[config.mk]
export PLATFORM = asap7
export DESIGN_NAME = rv32_decode_stage_flat
export DESIGN_NICKNAME = d
export VERILOG_FILES = /design/src/rtl/rv32_decode_stage_if.sv /design/src/rtl/rv32_decode_stage.sv /design/src/flat_wrapper.sv
export SDC_FILE = /design/constraint.sdc
export NUM_CORES = 2
export LEC_CHECK = 0
export BUFFER_PORTS_ARGS = -buffer_cell BUFx3_ASAP7_75t_R
export CAP_MARGIN = 20
export CORE_MARGIN = 1.2
export CORE_UTILIZATION = 42
export CORNER = WC
export DETAILED_ROUTE_END_ITERATION = 10
export GPL_TIMING_DRIVEN = 0
export PLACE_DENSITY = 0.62
export SYNTH_ARGS = -nofsm -noshare
export SYNTH_HDL_FRONTEND = slang
export SYNTH_SLANG_ARGS = --single-unit
[constraint.sdc]
# times in ps, capacitances in fF
create_clock -name i_clk -period 1320 [get_ports i_clk]
set_input_delay 264 -clock i_clk [delete_from_list [all_inputs] [get_ports i_clk]]
set_output_delay 264 -clock i_clk [all_outputs]
set_load 2 [all_outputs]
[src/rtl/rv32_decode_stage_if.sv]
// IF/ID inputs, writeback port and ID/EX outputs of the RV32I decode stage.
// The master side drives the instruction and writeback; the slave side is the stage.
interface rv32_decode_stage_if #(
    parameter int DATA_WIDTH = 32,
    parameter int ADDR_WIDTH = 5
);
    logic [DATA_WIDTH-1:0] i_instr_d;
    logic [DATA_WIDTH-1:0] i_pc_d;
    logic [DATA_WIDTH-1:0] i_pc4_d;
    logic                  i_reg_write_w;
    logic [ADDR_WIDTH-1:0] i_rd_addr_w;
    logic [DATA_WIDTH-1:0] i_result_w;
    logic                  i_zero_e;

    logic                  o_regwrite_e;
    logic                  o_memwrite_e;
    logic                  o_jump_e;
    logic                  o_branch_e;
    logic                  o_alusrc_e;
    logic [1:0]            o_resultsrc_e;
    logic [2:0]            o_aluctrl_e;
    logic [DATA_WIDTH-1:0] o_rs1_data_e;
    logic [DATA_WIDTH-1:0] o_rs2_data_e;
    logic [ADDR_WIDTH-1:0] o_rs1_addr_e;
    logic [ADDR_WIDTH-1:0] o_rs2_addr_e;
    logic [ADDR_WIDTH-1:0] o_rd_addr_e;
    logic [DATA_WIDTH-1:0] o_immext_e;
    logic [DATA_WIDTH-1:0] o_pc_e;
    logic [DATA_WIDTH-1:0] o_pc4_e;

    modport master (
        output i_instr_d, i_pc_d, i_pc4_d, i_reg_write_w, i_rd_addr_w, i_result_w, i_zero_e,
        input  o_regwrite_e, o_memwrite_e, o_jump_e, o_branch_e, o_alusrc_e, o_resultsrc_e,
               o_aluctrl_e, o_rs1_data_e, o_rs2_data_e, o_rs1_addr_e, o_rs2_addr_e,
               o_rd_addr_e, o_immext_e, o_pc_e, o_pc4_e
    );

    modport slave (
        input  i_instr_d, i_pc_d, i_pc4_d, i_reg_write_w, i_rd_addr_w, i_result_w, i_zero_e,
        output o_regwrite_e, o_memwrite_e, o_jump_e, o_branch_e, o_alusrc_e, o_resultsrc_e,
               o_aluctrl_e, o_rs1_data_e, o_rs2_data_e, o_rs1_addr_e, o_rs2_addr_e,
               o_rd_addr_e, o_immext_e, o_pc_e, o_pc4_e
    );
endinterface

[src/rtl/rv32_decode_stage.sv]
// RV32I-subset decode stage: control decode, register file, immediate extension, ID/EX register.
// Define RF_BYPASS_EN to make a same-cycle writeback visible to the register reads.
module rv32_decode_stage #(
    parameter int DATA_WIDTH = 32,
    parameter int ADDR_WIDTH = 5
) (
    input logic              i_clk,
    input logic              i_rst,
    rv32_decode_stage_if.slave bus
);
    localparam int NUM_REGS = 2 ** ADDR_WIDTH;

    localparam logic [6:0] OP_LW   = 7'b0000011;
    localparam logic [6:0] OP_SW   = 7'b0100011;
    localparam logic [6:0] OP_R    = 7'b0110011;
    localparam logic [6:0] OP_BEQ  = 7'b1100011;
    localparam logic [6:0] OP_IALU = 7'b0010011;
    localparam logic [6:0] OP_JAL  = 7'b1101111;

    localparam logic [2:0] ALU_ADD = 3'b000;
    localparam logic [2:0] ALU_SUB = 3'b001;
    localparam logic [2:0] ALU_AND = 3'b010;
    localparam logic [2:0] ALU_OR  = 3'b011;
    localparam logic [2:0] ALU_XOR = 3'b100;
    localparam logic [2:0] ALU_SLT = 3'b101;
    localparam logic [2:0] ALU_SLL = 3'b110;
    localparam logic [2:0] ALU_SRL = 3'b111;

    typedef enum logic [1:0] {IMM_I, IMM_S, IMM_B, IMM_J} imm_src_t;

    logic [DATA_WIDTH-1:0] instr;
    logic [6:0]            opcode;
    logic [2:0]            funct3;
    logic [ADDR_WIDTH-1:0] rs1_addr;
    logic [ADDR_WIDTH-1:0] rs2_addr;
    logic [ADDR_WIDTH-1:0] rd_addr;

    assign instr    = bus.i_instr_d;
    assign opcode   = instr[6:0];
    assign funct3   = instr[14:12];
    assign rs1_addr = instr[19:15];
    assign rs2_addr = instr[24:20];
    assign rd_addr  = instr[11:7];

    // The ALU zero flag belongs to execute and does not influence decode.
    logic unused_zero;
    assign unused_zero = bus.i_zero_e;

    logic       regwrite;
    logic       memwrite;
    logic       jump;
    logic       branch;
    logic       alusrc;
    logic [1:0] resultsrc;
    logic [1:0] aluop;
    imm_src_t   immsrc;

    always_comb begin
        regwrite  = 1'b0;
        memwrite  = 1'b0;
        jump      = 1'b0;
        branch    = 1'b0;
        alusrc    = 1'b0;
        resultsrc = 2'b00;
        aluop     = 2'b00;
        immsrc    = IMM_I;
        unique case (opcode)
            OP_LW: begin
                regwrite  = 1'b1;
                alusrc    = 1'b1;
                resultsrc = 2'b01;
            end
            OP_SW: begin
                immsrc   = IMM_S;
                alusrc   = 1'b1;
                memwrite = 1'b1;
            end
            OP_R: begin
                regwrite = 1'b1;
                aluop    = 2'b10;
            end
            OP_BEQ: begin
                immsrc = IMM_B;
                branch = 1'b1;
                aluop  = 2'b01;
            end
            OP_IALU: begin
                regwrite = 1'b1;
                alusrc   = 1'b1;
                aluop    = 2'b10;
            end
            OP_JAL: begin
                regwrite  = 1'b1;
                immsrc    = IMM_J;
                resultsrc = 2'b10;
                jump      = 1'b1;
            end
            default: ;
        endcase
    end

    logic [2:0] aluctrl;

    always_comb begin
        aluctrl = ALU_ADD;
        case (aluop)
            2'b01: aluctrl = ALU_SUB;
            2'b10: begin
                case (funct3)
                    3'b000:  aluctrl = (opcode[5] & instr[30]) ? ALU_SUB : ALU_ADD;
                    3'b001:  aluctrl = ALU_SLL;
                    3'b010,
                    3'b011:  aluctrl = ALU_SLT;
                    3'b100:  aluctrl = ALU_XOR;
                    3'b101:  aluctrl = ALU_SRL;
                    3'b110:  aluctrl = ALU_OR;
                    default: aluctrl = ALU_AND;
                endcase
            end
            default: aluctrl = ALU_ADD;
        endcase
    end

    logic [DATA_WIDTH-1:0] immext;

    always_comb begin
        unique case (immsrc)
            IMM_S:   immext = {{(DATA_WIDTH-12){instr[31]}}, instr[31:25], instr[11:7]};
            IMM_B:   immext = {{(DATA_WIDTH-12){instr[31]}}, instr[7], instr[30:25],
                               instr[11:8], 1'b0};
            IMM_J:   immext = {{(DATA_WIDTH-20){instr[31]}}, instr[19:12], instr[20],
                               instr[30:21], 1'b0};
            default: immext = {{(DATA_WIDTH-12){instr[31]}}, instr[31:20]};
        endcase
    end

    logic [DATA_WIDTH-1:0] rf [NUM_REGS];

    always_ff @(posedge i_clk) begin
        if (i_rst) begin
            for (int i = 0; i < NUM_REGS; i++) rf[i] <= '0;
        end else if (bus.i_reg_write_w && (bus.i_rd_addr_w != '0)) begin
            rf[bus.i_rd_addr_w] <= bus.i_result_w;
        end
    end

    logic [DATA_WIDTH-1:0] rs1_data;
    logic [DATA_WIDTH-1:0] rs2_data;

`ifdef RF_BYPASS_EN
    logic wb_hit1;
    logic wb_hit2;

    assign wb_hit1 = bus.i_reg_write_w && (bus.i_rd_addr_w == rs1_addr);
    assign wb_hit2 = bus.i_reg_write_w && (bus.i_rd_addr_w == rs2_addr);

    always_comb begin
        rs1_data = '0;
        rs2_data = '0;
        if (rs1_addr != '0) rs1_data = wb_hit1 ? bus.i_result_w : rf[rs1_addr];
        if (rs2_addr != '0) rs2_data = wb_hit2 ? bus.i_result_w : rf[rs2_addr];
    end
`else
    always_comb begin
        rs1_data = '0;
        rs2_data = '0;
        if (rs1_addr != '0) rs1_data = rf[rs1_addr];
        if (rs2_addr != '0) rs2_data = rf[rs2_addr];
    end
`endif

    always_ff @(posedge i_clk) begin
        if (i_rst) begin
            bus.o_regwrite_e  <= 1'b0;
            bus.o_memwrite_e  <= 1'b0;
            bus.o_jump_e      <= 1'b0;
            bus.o_branch_e    <= 1'b0;
            bus.o_alusrc_e    <= 1'b0;
            bus.o_resultsrc_e <= 2'b00;
            bus.o_aluctrl_e   <= 3'b000;
            bus.o_rs1_data_e  <= '0;
            bus.o_rs2_data_e  <= '0;
            bus.o_rs1_addr_e  <= '0;
            bus.o_rs2_addr_e  <= '0;
            bus.o_rd_addr_e   <= '0;
            bus.o_immext_e    <= '0;
            bus.o_pc_e        <= '0;
            bus.o_pc4_e       <= '0;
        end else begin
            bus.o_regwrite_e  <= regwrite;
            bus.o_memwrite_e  <= memwrite;
            bus.o_jump_e      <= jump;
            bus.o_branch_e    <= branch;
            bus.o_alusrc_e    <= alusrc;
            bus.o_resultsrc_e <= resultsrc;
            bus.o_aluctrl_e   <= aluctrl;
            bus.o_rs1_data_e  <= rs1_data;
            bus.o_rs2_data_e  <= rs2_data;
            bus.o_rs1_addr_e  <= rs1_addr;
            bus.o_rs2_addr_e  <= rs2_addr;
            bus.o_rd_addr_e   <= rd_addr;
            bus.o_immext_e    <= immext;
            bus.o_pc_e        <= bus.i_pc_d;
            bus.o_pc4_e       <= bus.i_pc4_d;
        end
    end
endmodule

[src/flat_wrapper.sv]
// flat-port wrapper written by rule: the top's interface ports become plain ports
module rv32_decode_stage_flat 
#(
    parameter int DATA_WIDTH = 32,
    parameter int ADDR_WIDTH = 5
)
  (i_clk, i_rst, bus_i_instr_d, bus_i_pc_d, bus_i_pc4_d, bus_i_reg_write_w, bus_i_rd_addr_w, bus_i_result_w, bus_i_zero_e, bus_o_regwrite_e, bus_o_memwrite_e, bus_o_jump_e, bus_o_branch_e, bus_o_alusrc_e, bus_o_resultsrc_e, bus_o_aluctrl_e, bus_o_rs1_data_e, bus_o_rs2_data_e, bus_o_rs1_addr_e, bus_o_rs2_addr_e, bus_o_rd_addr_e, bus_o_immext_e, bus_o_pc_e, bus_o_pc4_e);
  rv32_decode_stage_if #(.DATA_WIDTH(DATA_WIDTH), .ADDR_WIDTH(ADDR_WIDTH)) bus_i ();
  input logic i_clk;
  input logic i_rst;
  input wire logic [$bits(bus_i.i_instr_d)-1:0] bus_i_instr_d;
  input wire logic [$bits(bus_i.i_pc_d)-1:0] bus_i_pc_d;
  input wire logic [$bits(bus_i.i_pc4_d)-1:0] bus_i_pc4_d;
  input wire logic [$bits(bus_i.i_reg_write_w)-1:0] bus_i_reg_write_w;
  input wire logic [$bits(bus_i.i_rd_addr_w)-1:0] bus_i_rd_addr_w;
  input wire logic [$bits(bus_i.i_result_w)-1:0] bus_i_result_w;
  input wire logic [$bits(bus_i.i_zero_e)-1:0] bus_i_zero_e;
  output wire logic [$bits(bus_i.o_regwrite_e)-1:0] bus_o_regwrite_e;
  output wire logic [$bits(bus_i.o_memwrite_e)-1:0] bus_o_memwrite_e;
  output wire logic [$bits(bus_i.o_jump_e)-1:0] bus_o_jump_e;
  output wire logic [$bits(bus_i.o_branch_e)-1:0] bus_o_branch_e;
  output wire logic [$bits(bus_i.o_alusrc_e)-1:0] bus_o_alusrc_e;
  output wire logic [$bits(bus_i.o_resultsrc_e)-1:0] bus_o_resultsrc_e;
  output wire logic [$bits(bus_i.o_aluctrl_e)-1:0] bus_o_aluctrl_e;
  output wire logic [$bits(bus_i.o_rs1_data_e)-1:0] bus_o_rs1_data_e;
  output wire logic [$bits(bus_i.o_rs2_data_e)-1:0] bus_o_rs2_data_e;
  output wire logic [$bits(bus_i.o_rs1_addr_e)-1:0] bus_o_rs1_addr_e;
  output wire logic [$bits(bus_i.o_rs2_addr_e)-1:0] bus_o_rs2_addr_e;
  output wire logic [$bits(bus_i.o_rd_addr_e)-1:0] bus_o_rd_addr_e;
  output wire logic [$bits(bus_i.o_immext_e)-1:0] bus_o_immext_e;
  output wire logic [$bits(bus_i.o_pc_e)-1:0] bus_o_pc_e;
  output wire logic [$bits(bus_i.o_pc4_e)-1:0] bus_o_pc4_e;
  assign bus_i.i_instr_d = bus_i_instr_d;
  assign bus_i.i_pc_d = bus_i_pc_d;
  assign bus_i.i_pc4_d = bus_i_pc4_d;
  assign bus_i.i_reg_write_w = bus_i_reg_write_w;
  assign bus_i.i_rd_addr_w = bus_i_rd_addr_w;
  assign bus_i.i_result_w = bus_i_result_w;
  assign bus_i.i_zero_e = bus_i_zero_e;
  assign bus_o_regwrite_e = bus_i.o_regwrite_e;
  assign bus_o_memwrite_e = bus_i.o_memwrite_e;
  assign bus_o_jump_e = bus_i.o_jump_e;
  assign bus_o_branch_e = bus_i.o_branch_e;
  assign bus_o_alusrc_e = bus_i.o_alusrc_e;
  assign bus_o_resultsrc_e = bus_i.o_resultsrc_e;
  assign bus_o_aluctrl_e = bus_i.o_aluctrl_e;
  assign bus_o_rs1_data_e = bus_i.o_rs1_data_e;
  assign bus_o_rs2_data_e = bus_i.o_rs2_data_e;
  assign bus_o_rs1_addr_e = bus_i.o_rs1_addr_e;
  assign bus_o_rs2_addr_e = bus_i.o_rs2_addr_e;
  assign bus_o_rd_addr_e = bus_i.o_rd_addr_e;
  assign bus_o_immext_e = bus_i.o_immext_e;
  assign bus_o_pc_e = bus_i.o_pc_e;
  assign bus_o_pc4_e = bus_i.o_pc4_e;
  rv32_decode_stage #(.DATA_WIDTH(DATA_WIDTH), .ADDR_WIDTH(ADDR_WIDTH)) u_core (.i_clk(i_clk), .i_rst(i_rst), .bus(bus_i));
endmodule
-- Word level (Yosys, flattened, before mapping)
Memory sizes are Yosys's and may differ from the RTL's. A register that Yosys moved wholly into a read port is not among the register bits.
Cells that the tools add are included.
- equality and inequality tests: 17
- multiplexer cells: 20
- bitwise operators: 3
- reductions and logical operators: 12
- operators with widths (kind ; number):
    $pmux 20 s3 ; 1
    $mux 32 ; 1
    $reduce_or 32->1 ; 1
    $pmux 3 s6 ; 1
    $reduce_bool 5->1 ; 3
    $eq 7x6->1 const B ; 2
    $eq 7x7->1 const B ; 2
    $mux 1 ; 12
    $eq 3x3->1 const B ; 3
    $pmux 2 s2 ; 2
    $reduce_or 2->1 ; 4
    $eq 7x2->1 const B ; 1
    $eq 7x5->1 const B ; 1
    $eq 2x2->1 const B ; 3
    $eq 3x2->1 const B ; 2
    $pmux 2 s3 ; 1
    $pmux 3 s2 ; 1
    $mux 5 ; 1
    $eq 2x1->1 const B ; 2
    $reduce_or 4->1 ; 1
    $eq 3x1->1 const B ; 1
    $logic_not 3->1 ; 1
    $reduce_or 3->1 ; 1
    $not 1->1 ; 2
    other kinds (2) ; 2
- bits in registers: 110
- bits in writable memories: 1024
- input port bits: 137
- word-level logic and storage cells: 66
- memories kept: 1
- memories (memory ; depth ; width ; rd ports ; clocked after memory_dff ; wr ports ; RTL line ; RTL):
    u_core.rf ; 32 ; 32 ; 2 ; 2 ; 32 ; rv32_decode_stage.sv:137 ; logic [DATA_WIDTH-1:0] rf [NUM_REGS];

-- Longest topological paths before layout
- depth after elaboration: 7
- mapped depth: 10

-- Worst setup path after synthesis
Ideal clock, no wire load.
- kind: input -> register
- from: in i_rst
- to: mem u_core.rf[13][10]
- setup time: 28.3 ps
- arrival time: 595.4 ps
- required time: 1291.7 ps
- setup slack: 696.3 ps
- cell stages on the path: 9
- buffers on the path: 4
- path through: BUFx3 INVx1 BUFx3 AND4x1 BUFx3 NAND2x2 BUFx3 OAI21x1 OA21x2
- RTL lines (item ; RTL line ; RTL):
    start: declaration ; flat_wrapper.sv:10 ; input logic i_rst;
    end: declaration ; rv32_decode_stage.sv:137 ;

-- Worst setup path after layout
- from: in bus_i_instr_d[22]
- to: reg, netlist name u_core.bus.o_rs2_data_e[1]
- cells in the longest elaborated chain, start to end: 3
- RTL lines (item ; RTL line ; RTL):
    start: declaration ; flat_wrapper.sv:11 ; input wire logic [$bits(bus_i.i_instr_d)-1:0] bus_i_instr_d;
    $reduce_bool 5->1 ; rv32_decode_stage.sv:168 ; if (rs2_addr != '0) rs2_data = rf[rs2_addr];
    $not 1->1 (no line) ; -- ;
    $reduce_or 2->1 (no line) ; -- ;
Several ways; a longest one is shown, not always the timed one.
A chain may end at the register's enable or synchronous reset.

==> impl_metrics.ini <==
[floorplanning]
pin_count = 322
rows = 175
chipHeight_um = 49.9
core_area_sq_mm = 0.00224
dieArea_sq_mm = 0.00249
start_util_pct = 42.2
die_w_um = 49.9

[sta]
rsz0062_at_grt = no
hold_violations = 0
fin_setup_tns_ps = 0
finalCriticalPeriod_ps = 738
fmax_mhz = 1350
fin_crit_sh_pct = 55.9
setup_viol = 0
maxSlewViolCount = 0
fin_skew_ps = 16.1
worstMarginPinSlew_ps = 213
maxSlewHeadroom_pct = 33.6

[clock_network]
cts_root_buf = BUFx16f
cts_buffer_depth = 3
htreeDepth = 3
cts_sinks = 1166
cts_resized = 0
cts_tree = done
postCtsSetupBuffers = 0
clock_latency_ps = 142
cts_buffers = 71
cts_hold_buf = 0
cts.clk_slew.worst_paths_ps = 23

[global_route]
grt_use_total_pct = 20.8
grt_pass1_wl_um = 57400
grt_max_degree = 27
grt_pass1_vias = 68900
grt-ovfl-total = 0

[synthesis]
seq_area_frac_synth_pct = 35.9
yosys.area.top_type = DFFHQNx1
synthTopCellsByCount = DFFHQNx1 (1166), OA21x2 (1037), OAI21x1 (977), NAND2x1 (710), BUFx2 (699)
synthesis.nets = 7720
synth.area.top_cells = DFFHQNx1 (36%), OAI21x1 (12%), OA21x2 (11%)
yosysUniqueCellTypes = 40
syn_inst = 7583
netlist_area_sq_um = 946
async_flop_share_pct = 0
ys.flop_type = DFFHQNx1
synth_seq_cells = 1166
synth_top_area_share_pct = 35.9
syn_area_per_cell_sq_um = 0.125
synth.most_common_cell = DFFHQNx1
yosys_warnings = 1

[finish]
fill_cells = 11400
diodes = 0
fin_area_sq_mm = 0.00103
finalNonFillerCells = 8458
post-route-util_pct = 45.9
multi_input_area_sq_um = 510
layout-drive-gt1-share_pct = 40.9
regArea_sq_um = 340
area_growth_pct = 8.73
final_nets = 8103

[placed_design]
placed_cells_incl_taps = 8331
portBuffers = 310
place_area_sq_um = 986
hpwl_um = 35500
gp_congestion = 0.799

[min_path]
holdCritPathClass = register to register

[critical_path]
crit_path_start = bus_i_instr_d[22]
cp_max_fo = 10
regToRegSetupSlack_ps = 882
cp_slowest_cell = BUFx2
cp_cell_sequence = BUFx3 -> NOR2x1 -> BUFx2 -> BUFx2 -> AOI22x1 -> AND3x1 -> OA211x2 -> BUFx3
rr_endpoint = u_core.bus.o_rs1_data_e[2]
rr_startpoint = u_core.rf[9][2]
cp_slowest_stage_delay_ps = 110
critPathRequiredTime_ps = 1448
worstPathArrival_ps = 866
cp-end-kind = register
worst_r2r_path_depth = 5
crit_path_end = u_core.bus.o_rs2_data_e[1]
critPathLaunchType = input port
path_class = input port to register

[detailed_routing]
drc = 0
wl_per_cell_um = 5.37
drtIter0Drc = 2718
vias_per_cell = 10.3
drt-total-wl_um = 45400
dr.pass1.iters = 7
num_vias = 86800
ant_nets = 0

[power]
p_per_area_mw_per_mm2 = 2010
leakagePower_uw = 14.8
irDropWorstVdd_uv = 1190
power.total_uw = 2070

[flow_run]
maxCapViolCount = 0

[outcome]
status = finished clean
## cell families (layout without fill, tap and decap cells)
logic type,Yosys count,in the layout,share of synthesized area [%]
buf+inv,1534,1971,10.2
flops,1166,1166,35.9
compound gates,2987,2987,35.5
simple gates,1896,1896,18.4
## layout by cell type (no fill, tap or decap), drive strengths merged, types with 9 or more instances in the layout
master,count
AO21,227
OR5,110
AND2,327
AOI211,16
NOR2,56
OR4,40
INV,692
AND3,374
AO221,41
OA31,16
AO32,25
OA33,20
OA211,486
OA21,1037
OAI21,977
NAND2,728
NAND3,38
DFFHQN,1166
OR3,178
AO22,16
AND4,34
AO33,70
BUF,1272
AOI22,13
AOI221,16
OAI22,18
AOI21,9
## flip-flops by register name (all words and copies together) (netlist names)
signal	flops
u_core.bus.o_memwrite_e	1
u_core.bus.o_branch_e	1
u_core.bus.o_regwrite_e	1
u_core.bus.o_immext_e	21
u_core.bus.o_rs1_addr_e	5
u_core.bus.o_pc4_e	32
u_core.bus.o_rs2_addr_e	5
u_core.bus.o_pc_e	32
u_core.bus.o_rs2_data_e	32
u_core.bus.o_jump_e	1
u_core.bus.o_rd_addr_e	5
u_core.bus.o_resultsrc_e	2
u_core.bus.o_alusrc_e	1
u_core.rf	992
u_core.bus.o_rs1_data_e	32
u_core.bus.o_aluctrl_e	3
## layout make-up
class	count	area share [%]
timing repair buffer	310	2.64
sequential	1166	33.0
buffer	858	6.47
multi-input combinational	4883	49.6
tap	438	1.24
clock buffer	104	3.75
inverter	676	2.88
clock inverter	23	0.401
## worst min-delay path by stage
stage,slack (ps),from,cells after the start,endpoint
3_5_place_dp,100,u_core.rf[4][16],2,u_core.rf[4][16]
4_1_cts,100,u_core.rf[4][16],2,u_core.rf[4][16]
5_1_grt,102,u_core.rf[2][7],2,u_core.rf[2][7]
2_1_floorplan,98,u_core.rf[16][2],2,u_core.rf[16][2]
6_report,100,u_core.rf[12][17],2,u_core.rf[12][17]
3_3_place_gp,100,u_core.rf[14][16],2,u_core.rf[14][16]
## power breakdown
group,switching (uW),total (uW),internal [uW]
Sequential,14.2,865,847
Clock,330,858,527
Combinational,212,350,127
Total,557,2070,1500
## through the flow
| step | hold slack [ps] | setup slack [ps] |
|---|---|---|
| 2_1_floorplan | 97.5 | 696 |
| 3_3_place_gp | 99.8 | 496 |
| 3_5_place_dp | 99.9 | 496 |
| 4_1_cts | 100 | 646 |
| 5_1_grt | 102 | 616 |
| 6_report | 99.8 | 582 |
## worst max-delay path, delay by kind of cell
family,cells,cell delay (ps)
buffers and inverters,4,289
AND/OR/NAND/NOR,2,141
AO/OA/AOI/OAI,2,129
## metal layers
| layer | track usage (%) | up-vias | wire, um |
|---|---|---|---|
| M7 | 0.135 | - | 44 |
| M6 | 0.456 | 31 | 422 |
| M5 | 12.0 | 362 | 4550 |
| M4 | 14.1 | 2745 | 8370 |
| M3 | 38.4 | 10500 | 19500 |
| M2 | 38.3 | 46100 | 12500 |
| M1 | - | 27100 | - |
(Power assumes the default switching activity.)
